File: config.mk
export PLATFORM = asap7
export DESIGN_NAME = axis_burst_reader
export DESIGN_NICKNAME = d
export VERILOG_FILES = /design/src/rtl/axis_burst_reader_pkg.sv /design/src/rtl/axis_burst_reader_skid.sv /design/src/rtl/axis_burst_reader.sv
export SDC_FILE = /design/constraint.sdc
export NUM_CORES = 1
export LEC_CHECK = 0
export CAP_MARGIN = 10
export CORE_MARGIN = 3
export CORE_UTILIZATION = 55
export CORNER = BC
export DETAILED_ROUTE_END_ITERATION = 12
export DONT_BUFFER_PORTS = 1
export PLACE_DENSITY = 0.77
export SLEW_MARGIN = 20
export SYNTH_ARGS = -nofsm -noshare
export SYNTH_HDL_FRONTEND = slang
export SYNTH_SLANG_ARGS = --single-unit
File: constraint.sdc
# times in ps, capacitances in fF
create_clock -name aclk -period 240 [get_ports aclk]
set_clock_uncertainty 15 [all_clocks]
set_input_delay 36 -clock aclk [delete_from_list [all_inputs] [get_ports aclk]]
set_output_delay 36 -clock aclk [all_outputs]
set_load 5 [all_outputs]
File: src/rtl/axis_burst_reader_pkg.sv
// Shared types and default widths for the AXIS burst reader.
package axis_burst_reader_pkg;

    localparam int unsigned DEF_TDATA_WIDTH    = 128;
    localparam int unsigned DEF_LEN_WIDTH      = 32;
    localparam int unsigned DEF_TIMEOUT_CYCLES = 1024;

    typedef enum logic [1:0] {
        ST_IDLE  = 2'd0,
        ST_RUN   = 2'd1,
        ST_DRAIN = 2'd2,
        ST_DONE  = 2'd3
    } state_t;

endpackage

File: src/rtl/axis_burst_reader_skid.sv
// Two-entry registered skid buffer: output register plus one overflow slot,
// so the upstream ready depends only on flops and full throughput is kept.
module axis_skid_buffer #(
    parameter int unsigned WIDTH = 129
) (
    input  logic             aclk,
    input  logic             areset,
    input  logic [WIDTH-1:0] s_data,
    input  logic             s_valid,
    output logic             s_ready,
    output logic [WIDTH-1:0] m_data,
    output logic             m_valid,
    input  logic             m_ready,
    output logic             empty
);

    logic             out_valid_q, out_valid_d;
    logic [WIDTH-1:0] out_data_q, out_data_d;
    logic             skid_valid_q, skid_valid_d;
    logic [WIDTH-1:0] skid_data_q, skid_data_d;
    logic             push;
    logic             pop;

    assign s_ready = !skid_valid_q;
    assign m_valid = out_valid_q;
    assign m_data  = out_data_q;
    assign empty   = !out_valid_q && !skid_valid_q;
    assign push    = s_valid && !skid_valid_q;
    assign pop     = out_valid_q && m_ready;

    always_comb begin
        out_valid_d  = out_valid_q;
        out_data_d   = out_data_q;
        skid_valid_d = skid_valid_q;
        skid_data_d  = skid_data_q;
        if (!out_valid_q || pop) begin
            // The overflow slot is always older than anything arriving now.
            if (skid_valid_q) begin
                out_valid_d  = 1'b1;
                out_data_d   = skid_data_q;
                skid_valid_d = 1'b0;
            end else if (push) begin
                out_valid_d = 1'b1;
                out_data_d  = s_data;
            end else begin
                out_valid_d = 1'b0;
            end
        end else if (push) begin
            skid_valid_d = 1'b1;
            skid_data_d  = s_data;
        end
    end

    always_ff @(posedge aclk) begin
        if (areset) begin
            out_valid_q  <= 1'b0;
            out_data_q   <= '0;
            skid_valid_q <= 1'b0;
            skid_data_q  <= '0;
        end else begin
            out_valid_q  <= out_valid_d;
            out_data_q   <= out_data_d;
            skid_valid_q <= skid_valid_d;
            skid_data_q  <= skid_data_d;
        end
    end

endmodule

File: src/rtl/axis_burst_reader.sv
// Reads exactly burst_len beats from a FIFO AXIS port and forwards them with TLAST on the final beat.
// Optional stall timeout is compiled in when AXIS_BURST_READER_TIMEOUT_EN is defined.
//
// state | meaning
// IDLE  | waiting for start
// RUN   | reading beats from the FIFO
// DRAIN | all reads issued, emptying the skid buffer
// DONE  | one-cycle done pulse
module axis_burst_reader
    import axis_burst_reader_pkg::*;
#(
    parameter int unsigned TDATA_WIDTH    = DEF_TDATA_WIDTH,
    parameter int unsigned LEN_WIDTH      = DEF_LEN_WIDTH,
    parameter int unsigned TIMEOUT_CYCLES = DEF_TIMEOUT_CYCLES
) (
    input  logic                   aclk,
    input  logic                   areset,
    input  logic                   start,
    input  logic [LEN_WIDTH-1:0]   burst_len,
    output logic                   busy,
    output logic                   done,
    output logic [LEN_WIDTH-1:0]   beat_count,
    output logic                   timeout,
    input  logic [TDATA_WIDTH-1:0] S_AXIS_TDATA,
    input  logic                   S_AXIS_TVALID,
    output logic                   S_AXIS_TREADY,
    output logic [TDATA_WIDTH-1:0] M_AXIS_TDATA,
    output logic                   M_AXIS_TVALID,
    output logic                   M_AXIS_TLAST,
    input  logic                   M_AXIS_TREADY
);

    state_t                 state_q, state_d;
    logic [LEN_WIDTH-1:0]   remaining_q, remaining_d;
    logic [LEN_WIDTH-1:0]   beat_count_q, beat_count_d;
    logic                   busy_q, busy_d;
    logic                   done_q, done_d;
    logic                   skid_ready;
    logic                   skid_empty;
    logic                   in_hs;
    logic                   out_hs;
    logic [TDATA_WIDTH:0]   skid_out;

    if (TIMEOUT_CYCLES == 0) begin : g_bad_timeout
        $error("TIMEOUT_CYCLES must be at least 1");
    end

    assign S_AXIS_TREADY = (state_q == ST_RUN) && (remaining_q != '0) && skid_ready;
    assign in_hs         = S_AXIS_TVALID && S_AXIS_TREADY;
    assign out_hs        = M_AXIS_TVALID && M_AXIS_TREADY;

    axis_skid_buffer #(
        .WIDTH (TDATA_WIDTH + 1)
    ) u_skid (
        .aclk    (aclk),
        .areset  (areset),
        .s_data  ({S_AXIS_TDATA, remaining_q == LEN_WIDTH'(1)}),
        .s_valid (in_hs),
        .s_ready (skid_ready),
        .m_data  (skid_out),
        .m_valid (M_AXIS_TVALID),
        .m_ready (M_AXIS_TREADY),
        .empty   (skid_empty)
    );

    assign M_AXIS_TDATA = skid_out[TDATA_WIDTH:1];
    assign M_AXIS_TLAST = skid_out[0];
    assign busy         = busy_q;
    assign done         = done_q;
    assign beat_count   = beat_count_q;

`ifdef AXIS_BURST_READER_TIMEOUT_EN
    localparam int unsigned STALL_W = $clog2(TIMEOUT_CYCLES + 1);
    localparam logic [STALL_W-1:0] STALL_LOAD = STALL_W'(TIMEOUT_CYCLES - 1);

    logic               timeout_q, timeout_d;
    logic [STALL_W-1:0] stall_q, stall_d;

    assign timeout = timeout_q;
`else
    assign timeout = 1'b0;
`endif

    always_comb begin
        state_d      = state_q;
        remaining_d  = remaining_q;
        beat_count_d = beat_count_q;
`ifdef AXIS_BURST_READER_TIMEOUT_EN
        timeout_d    = timeout_q;
        stall_d      = stall_q;
`endif
        if (out_hs) begin
            beat_count_d = beat_count_q + LEN_WIDTH'(1);
        end
        unique case (state_q)
            ST_IDLE: begin
                if (start) begin
                    remaining_d  = burst_len;
                    beat_count_d = '0;
                    state_d      = (burst_len == '0) ? ST_DONE : ST_RUN;
`ifdef AXIS_BURST_READER_TIMEOUT_EN
                    timeout_d    = 1'b0;
                    stall_d      = STALL_LOAD;
`endif
                end
            end
            ST_RUN: begin
                if (in_hs) begin
                    remaining_d = remaining_q - LEN_WIDTH'(1);
                    if (remaining_q == LEN_WIDTH'(1)) begin
                        state_d = ST_DRAIN;
                    end
`ifdef AXIS_BURST_READER_TIMEOUT_EN
                    stall_d = STALL_LOAD;
                end else if (S_AXIS_TREADY && !S_AXIS_TVALID) begin
                    // Stall limit reached: stop reading, deliver what is already buffered.
                    if (stall_q == '0) begin
                        timeout_d = 1'b1;
                        state_d   = ST_DRAIN;
                    end else begin
                        stall_d = stall_q - STALL_W'(1);
                    end
`endif
                end
            end
            ST_DRAIN: begin
                if (skid_empty) begin
                    state_d = ST_DONE;
                end
            end
            ST_DONE: begin
                state_d = ST_IDLE;
            end
            default: begin
                state_d = ST_IDLE;
            end
        endcase
        busy_d = (state_d != ST_IDLE);
        done_d = (state_d == ST_DONE);
    end

    always_ff @(posedge aclk) begin
        if (areset) begin
            state_q      <= ST_IDLE;
            remaining_q  <= '0;
            beat_count_q <= '0;
            busy_q       <= 1'b0;
            done_q       <= 1'b0;
`ifdef AXIS_BURST_READER_TIMEOUT_EN
            timeout_q    <= 1'b0;
            stall_q      <= '0;
`endif
        end else begin
            state_q      <= state_d;
            remaining_q  <= remaining_d;
            beat_count_q <= beat_count_d;
            busy_q       <= busy_d;
            done_q       <= done_d;
`ifdef AXIS_BURST_READER_TIMEOUT_EN
            timeout_q    <= timeout_d;
            stall_q      <= stall_d;
`endif
        end
    end

endmodule

==> run metrics, run 1 <==
status=finished, violations left; failing checks=setup timing; count of different cell masters after synthesis=36; fin worst setup slack=-38.6 ps; Arr. time, crit path=324 ps; WL/cell=roughly 3 µm; DRT M2 WL=2450 µm; Most Frequent Cell on Critical Path=BUFx6f; top cells by count, synth=328 x DFFHQNx1, 306 x AO21x1, 275 x NOR2x1; port bufs=0; fin crit share=1.16; share of cells above drive strength 1=0.506; Post-Syn Instances=between 1500 and 2000; Worst setup EP type=register; class of the worst hold path=in -> reg; Mapped Area=between 200 and 250 µm²; Die Area=713 µm²; Vias/cell=just under 8; first-pass GRT wire length=10100 µm; GRT Overall Usage=0.109; Core Region=between 400 and 500 µm²; switch share=0.284; Yosys top cell area share=0.405; crit-path max FO=6; worst setup path category=reg -> reg; crit path max-delay cell type=DFFHQNx1; fmax=between 3 and 4 GHz; Pint=approximately 3.8 mW; vias in the first global route=~18000; root buf cell=BUFx4; dpl ws=-9.11 ps; Seq cells post-synth=roughly 330; DRC Markers=0; final hold slack=3.01 ps; reg2reg setup slack=-39 ps; Hold Fails Final Rpt=0; M3 WL post-DR=4560 µm; Setup TNS=-7366 ps; area grow syn2layout=43.2%; NetSw=roughly 1.5 mW; yosys warns=1; clock sinks=roughly 330; Overflow after GRT=0; Final setup viols=just under 300; P_leak=238 nW; part of the power in the clock network=0.327; ys async rst share=0; sequential-to-total area share from yosys stat=0.405; I/O pin count=roughly 330; post-route minimum period=about 280 ps; CP bufs+invs=5; Final Cell Area=between 300 and 400 µm²; nets@finish=slightly above 3000; # rows=75; post-DP HPWL=roughly 4200 µm; Synth area leader=DFFHQNx1; Initial DRC Count=about 700; Non-Filler Instances=3052; peak per-stage delay on the critical path=43 ps; Max VDD drop=approximately 9.8 mV; Chip Width=between 20 and 30 µm; GPL Wtd Cong=0.565; CTS H-tree depth=2; starting density of the core=0.563; Logic pwr share=0.249; CTS tree=built; Req. time, crit path=roughly 290 ps; RSZ-0062 raised after global routing=true; CTS buffer count=39; routed wire length=around 9000 µm; Worst Tran Pin Value=approximately 150 ps; most instantiated library cell after synthesis=DFFHQNx1; Final ANT Viol Nets=0; M4 wire length=roughly 1300 µm; # diodes=0; max-cap violations=0; clock buffer depth=3; synth top area cells=DFFHQNx1 41%, AO21x1 11%, NOR2x1 10%; slew margin rel.=0.535; Sequential Power Share=0.423; DR pass1 iterations=6; Syn Area/Cell=between 0.1 and 0.15 µm²; worst-path cell chain=AND4x2 -> AND5x2 -> BUFx3 -> AO31x2 -> BUFx6f -> BUFx6f -> BUFx6f -> NAND2x2 -> BUFx6f -> OA211x2 -> AOI211x1; Mapped Nets=2086; Critical Path Start Type=register; DP Cell Count=roughly 2000; Post-DP Area=241 µm²; Synth Flop Type=DFFHQNx1; pwr/cell area=15900 mW/mm²; delay-heaviest family, CP=simple AND/OR/NAND/NOR gates; largest net degree at the start of global routing=roughly 160; worst-skew pair later-pin latency=approximately 76 ps; clk slew on worst S/H paths=14 ps; Vert. Die Dim=26.7 µm; vias=23662; Final Max Tran Viols=0
==> final cells by class <==
class	count	area (µm²)
Timing Repair Buffer	1072	94.8
Sequential cell	328	95.7
Fill cell	1301	81.1
Clock buffer	68	9.51
Tie cell	1	0.0437
Inverter	183	8.05
Tap cell	150	4.37
Clock inverter	1	0.0729
Multi-Input combinational cell	1249	125
==> path summary, 6_finish.rpt <==
check,from,endpoint,cells past startpoint
max,remaining_q[9],remaining_q[21],11
min,S_AXIS_TDATA[112],u_skid.skid_data_q[113],5
max reg2reg,remaining_q[9],remaining_q[21],11
min reg2reg,u_skid.m_data[0],u_skid.m_data[0],1
==> repair_timing <==
item / CTS / global route
gates cloned: 28 / 19
hold endpoints to repair: 300 / 227
setup buffers: 22 / 24
pin swaps: 49 / 63
endpoints found under the setup margin: 154 / 294
gates resized for setup: 152 / 153
hold buffers: 435 / 413
==> through the flow <==
stage / total power [mW] / util
floorplan: 2.98 / -
global placement: 3.08 / 0.576
detailed placement: 3.09 / 0.576
CTS: 5.02 / 0.707
global route: 5.43 / 0.806
finish: 5.36 / 0.806
==> registers in the layout (all words and copies together), names as in the netlist <==
name,cells
beat_count,32
busy,1
done,1
remaining_q,32
state_q,2
u_skid.m_data,129
u_skid.m_valid,1
u_skid.skid_data_q,129
u_skid.skid_valid_q,1
==> layout by cell type (no fill, tap or decap), types with 14 or more instances in the layout <==
master | Yosys | final
BUFx4f | 1 | 25
OA211x2 | 135 | 135
AND2x2 | 33 | 31
NAND2x2 | 0 | 109
OR4x1 | 17 | 17
XNOR2x2 | 15 | 15
AO32x1 | 15 | 15
AND3x1 | 169 | 167
BUFx4 | 0 | 14
BUFx8 | 0 | 37
AO21x1 | 306 | 305
INVx1 | 183 | 181
NOR2x1 | 275 | 275
DFFHQNx1 | 328 | 327
BUFx3 | 2 | 97
NAND2x1 | 170 | 61
OR5x1 | 16 | 16
BUFx6f | 2 | 50
OR3x1 | 18 | 16
BUFx2 | 145 | 859
BUFx12f | 11 | 53
==> worst register-to-register path, stage delays in order (launching register included) <==
cell and delay (ps):
DFFHQNx1 43, AND4x2 31, AND5x2 31, BUFx3 14, AO31x2 17, BUFx6f 13
BUFx6f 12, BUFx6f 13, NAND2x2 13, BUFx6f 19, OA211x2 29, AOI211x1 13
==> layer usage <==
metal	track usage	vias to the layer above
M7	0	-
M6	0	0
M5	0.0391	2
M4	0.0493	522
M3	0.224	2488
M2	0.220	12298
M1	-	8352
==> kinds of logic (layout without fill, tap and decap cells) <==
family                    after synthesis  count (layout)  synth area share
AOI/OAI and AO/OA                     498             498             0.211
buffers and inverters                 344            1324            0.0935
DFF                                   328             328             0.405
and+or+nand+nor                       733             734             0.279
xor gates and xnor gates               17              17            0.0116
other                                   1               1          0.000185
==> power groups by stage <==
stage,combinational (mW),sequential [mW],clock (mW)
4_1_cts,1.04,2.26,1.72
3_3_place_gp,0.763,2.32,0
3_5_place_dp,0.767,2.32,0
5_1_grt,1.36,2.27,1.80
2_1_floorplan,0.654,2.33,0
6_report,1.34,2.27,1.75
(Power assumes the default switching activity.)
==> inputs of run 2 (changes only) <==
- CORE_MARGIN: 3 -> 1.2
- CORE_UTILIZATION: 55 -> 59
- CTS_BUF_LIST: unset -> BUFx8_ASAP7_75t_R
- PLACE_DENSITY: 0.77 -> 0.81
==> run metrics, run 2 (same netlist as run 1, synthesis figures left out) <==
status=finished, violations left; failing checks=setup timing; first-pass GRT wire length=10000 µm; Die Area=approximately 500 µm²; origin of the worst min-delay path=burst_len[27]; Overflow after GRT=0; pwr/cell area=around 16000 mW/mm²; Arr. time, crit path=~310 ps; fin crit share=1.11; Critical Path Start Type=register; area grow syn2layout=32.6%; Vert. Die Dim=between 20 and 25 µm; Req. time, crit path=about 290 ps; # rows=between 70 and 80; vias=around 21000; RSZ-0062 raised after global routing=true; max-cap violations=0; P_leak=approximately 220 nW; GRT Overall Usage=0.151; I/O pin count=roughly 330; Reg2Reg Capture Point=u_skid.m_data[19]; Worst Tran Pin Value=~190 ps; fin worst setup slack=-27.2 ps; Max VDD drop=7.96 mV; R2R depth=11; CTS tree=built; slew margin rel.=0.391; DP Cell Count=2055; clk slew on worst S/H paths=around 12 ps; # diodes=0; Worst setup EP type=register; clock buffer depth=3; routed wire length=about 7200 µm; WHS Endpoint=remaining_q[27]; root buf cell=BUFx8; Post-DP Area=242 µm²; Final Max Tran Viols=0; post-DP HPWL=approximately 3600 µm; clock sinks=around 330; starting density of the core=0.601; most common cell after layout, fill and taps aside=BUFx2; commonest cells after routing, fill and taps aside=515 x BUFx2, 326 x DFFHQNx1, 305 x AO21x1; reg2reg setup slack=-27 ps; CTS buffer count=38; DR pass1 iterations=4; class of the worst hold path=in -> reg; DRC Markers=0; worst-skew pair later-pin latency=approximately 65 ps; post-route minimum period=about 270 ps; Hold Fails Final Rpt=0; CTS H-tree depth=2; reg2reg start=remaining_q[26]; Final setup viols=between 200 and 300; Fillers=about 1300; Chip Width=22.4 µm; largest net degree at the start of global routing=146; port bufs=0; hold depth=4; fmax=about 3.7 GHz; crit-path max FO=9; Core Region=between 300 and 400 µm²; Final ANT Viol Nets=0; WL/cell=2.63 µm; Initial DRC Count=484; Final Cell Area=313 µm²; vias in the first global route=~19000; nets@finish=roughly 2700; GPL Wtd Cong=around 0.58; Non-Filler Instances=around 2700; worst setup path category=reg -> reg; share of cells above drive strength 1=0.429; Vias/cell=about 7.8
## run 2: cell count changes in the layout (fill, tap and decap cells not counted), moves of 9 or more
cell,change
BUFx4f,-19
BUFx6f,+27
BUFx12f,-9
BUFx2,-344
BUFx8,+12
INVx1,+15
NAND2x2,-21
NAND2x1,+21
## run 2: worst max-delay path, cell delays in order, from the launching register on
cell	delay [ps]
DFFHQNx1	39
AND5x1	33
AND3x1	23
BUFx3	15
AO31x2	19
BUFx6f	14
AOI21x1	15
BUFx6f	22
BUFx6f	17
BUFx6f	13
AND3x1	12
AO21x1	16
## run 2: worst max-delay path by stage
stage | startpoint | to | slack (ps) | cells after the start
4_1_cts | remaining_q[27] | S_AXIS_TREADY | -26 | 5
5_1_grt | remaining_q[26] | S_AXIS_TREADY | -33 | 5
6_report | remaining_q[26] | u_skid.m_data[19] | -27 | 11
3_3_place_gp | remaining_q[8] | u_skid.skid_data_q[106] | -16 | 8
2_1_floorplan | remaining_q[11] | u_skid.skid_data_q[100] | -14 | 9
3_5_place_dp | remaining_q[8] | u_skid.skid_data_q[40] | -20 | 8
## run 2: report_power, final
part	internal [mW]	total (mW)	switching (mW)
Sequential	2.20	2.27	0.0670
Clock	0.920	1.69	0.769
Combinational	0.603	1.21	0.603
## run 2: per-stage QoR
stage | hold slack, ps | power [mW] | worst slack (ps) | TNS [ps] | util
floorplan | 24.0 | 2.98 | -13.9 | -1650 | -
global placement | 30.2 | 3.09 | -15.9 | -2985 | 0.617
detailed placement | 30.2 | 3.09 | -20.1 | -3833 | 0.617
CTS | -26.8 | 5.03 | -26.0 | -3421 | 0.767
global route | -0.759 | 5.24 | -32.8 | -6915 | 0.797
finish | 2.49 | 5.16 | -27.2 | -5536 | 0.797
## run 2: final cells by class
| cell class | instances | area [µm²] | share of cell area |
|---|---|---|---|
| Multi-Input combinational cell | 1250 | 124 | 0.396 |
| Sequential cell | 328 | 95.7 | 0.306 |
| Timing Repair Buffer | 750 | 71.5 | 0.229 |
| Clock buffer | 48 | 8.40 | 0.0268 |
| Inverter | 183 | 8.05 | 0.0257 |
| Tap cell | 146 | 4.26 | 0.0136 |
| Clock inverter | 20 | 0.948 | 0.00303 |
| Tie cell | 1 | 0.0437 | 0.000140 |
## run 2: per-layer routing
| layer | routed length, µm | up-vias | GRT usage | share of wire |
|---|---|---|---|---|
| M7 | 0 | - | 0 | 0 |
| M3 | 3650 | 2170 | 0.321 | 0.51 |
| M2 | 2150 | 10938 | 0.322 | 0.30 |
| M6 | 0 | 0 | 0 | 0 |
| M4 | 1020 | 343 | 0.0449 | 0.14 |
| M5 | 355 | 2 | 0.0474 | 0.049 |
| M1 | - | 7710 | - | - |
## run 2: what timing repair did
item	in CTS	in global routing
hold endpoints to repair	300	78
setup buffers	27	22
gates cloned	33	15
hold buffers	438	78
setup endpoints to repair	274	295
pin swaps	93	26
==> inputs of run 3 (changes only) <==
- CORE_ASPECT_RATIO: unset -> 1.1
==> run metrics, run 3 (same netlist as run 1, synthesis figures left out) <==
pwr/cell area=between 15000 and 20000 mW/mm²; RSZ-0062 raised after global routing=true; starting density of the core=0.597; Max VDD drop=a little under 6 mV; delay-heaviest family, CP=buffers and inverters; clock sinks=about 330; CTS tree=built; NetSw=1.46 mW; Worst setup EP type=register; DP Cell Count=between 2000 and 2500; GRT Overall Usage=0.160; Hold Fails Final Rpt=0; post-DP HPWL=between 3000 and 4000 µm; Vias/cell=a little under 8; slew margin rel.=0.191; largest net degree at the start of global routing=around 100; worst-path cell chain=AND5x1 -> AND3x1 -> BUFx3 -> AO31x2 -> BUFx6f -> AOI21x1 -> BUFx3 -> BUFx6f -> BUFx6f -> AND3x1 -> AO21x1; port bufs=0; P_leak=between 200 and 250 nW; peak per-stage delay on the critical path=about 40 ps; Die Area=about 500 µm²; DR pass1 iterations=4; # diodes=0; WL/cell=between 2 and 3 µm; status=finished, violations left; Overflow after GRT=0; Worst Tran Pin Value=~260 ps; I/O pin count=roughly 330; Core Region=between 300 and 400 µm²; GPL Wtd Cong=about 0.56; CP bufs+invs=5; failing checks=setup timing; fmax=~3.7 GHz; fin worst setup slack=-27.8 ps; class of the worst hold path=in -> reg; commonest cells after routing, fill and taps aside=490 x BUFx2, 327 x DFFHQNx1, 305 x AO21x1; crit-path max FO=7; switch share=0.280; Final ANT Viol Nets=0; vias=~21000; Final Max Tran Viols=0; Critical Path Start Type=register; Logic pwr share=0.229; Pwr Total=approximately 5.2 mW; crit path max-delay cell type=DFFHQNx1; DRC Markers=0; most common cell after layout, fill and taps aside=BUFx2; clk slew on worst S/H paths=roughly 13 ps; worst-skew pair later-pin latency=65 ps; Arr. time, crit path=~310 ps; post-route minimum period=between 200 and 300 ps; share of cells above drive strength 1=0.416; Non-Filler Instances=between 2000 and 3000; CTS H-tree depth=2; Final setup viols=282; fin crit share=1.12; Chip Width=between 20 and 25 µm; final hold slack=~3.2 ps; Pint=3.75 mW; nets@finish=roughly 2700; clock buffer depth=3; Req. time, crit path=roughly 280 ps; part of the power in the clock network=0.336; Most Frequent Cell on Critical Path=BUFx6f; Vert. Die Dim=around 23 µm; max-cap violations=0; Sequential Power Share=0.435; routed wire length=between 7000 and 8000 µm; Core Util, Final=0.779; first-pass GRT wire length=approximately 11000 µm; worst setup path category=reg -> reg; Initial DRC Count=between 500 and 600; # rows=77; vias in the first global route=~20000; root buf cell=BUFx8; dpl ws=-14.8 ps; CTS buffer count=38; area grow syn2layout=30.4%
==> run 3: changes by cell type in the layout (fill, tap and decap cells not counted), moves of 8 or more <==
cell / previous run / this run
NAND2x2: 88 / 74
BUFx2: 515 / 490
NAND2x1: 82 / 96
BUFx6f: 77 / 67
BUFx4: 10 / 2
BUFx3: 94 / 102
==> run 3: cell type report <==
type                    instances  area (µm²)
repair buffers                709        66.5
well taps                     154        4.49
clock inverters                17       0.904
flip-flops and latches        328        95.7
fillers                      1328        87.5
inverters                     183        8.03
multi-input cells            1251         123
clock buffers                  50        8.75
tie cells                       1      0.0437
==> run 3: metal layers <==
layer / vias to the layer above / routed length [µm] / track usage
M1: 7631 / - / -
M2: 11082 / 2190 / 0.334
M3: 2153 / 3750 / 0.345
M4: 339 / 1000 / 0.0514
M5: 2 / 364 / 0.0470
M6: 2 / 0 / 0.000124
M7: - / 5 / 0.00111
==> run 3: path summary, 6_finish.rpt <==
kind	startpoint	endpoint	slack [ps]	cells after the start
hold reg to reg	u_skid.m_data[0]	u_skid.m_data[0]	27	1
hold / removal	S_AXIS_TDATA[105]	u_skid.skid_data_q[106]	3	4
setup reg to reg	remaining_q[27]	u_skid.m_data[60]	-28	11
setup / recovery	remaining_q[27]	u_skid.m_data[60]	-28	11
==> run 3: power groups by stage <==
stage	Sequential, mW	Combinational (mW)	Clock, mW
final	2.27	1.19	1.75
after global routing	2.27	1.22	1.79
after CTS	2.26	1.09	1.72
after detailed placement	2.33	0.772	0
after global placement	2.32	0.765	0
after floorplan	2.33	0.654	0
==> run 3: what timing repair did <==
action / in CTS / in global routing
gates cloned: 40 / 5
setup endpoints to repair: 252 / 292
endpoints found under the hold margin: 300 / 63
pin swaps: 50 / 37
setup buffers: 34 / 17
hold buffers: 440 / 52
==> run 3: tightest hold or removal path: cells and delay by family <==
family | cells | cell delay, ps
buffers and inverters | 3 | 36
AO/OA/AOI/OAI | 1 | 21
==> run 3: through the flow <==
stage | TNS [ps] | instance area (µm²)
floorplan | -1650 | 236
global placement | -1210 | 241
detailed placement | -2022 | 241
CTS | -3623 | 300
global route | -6648 | 308
finish | -5263 | 308
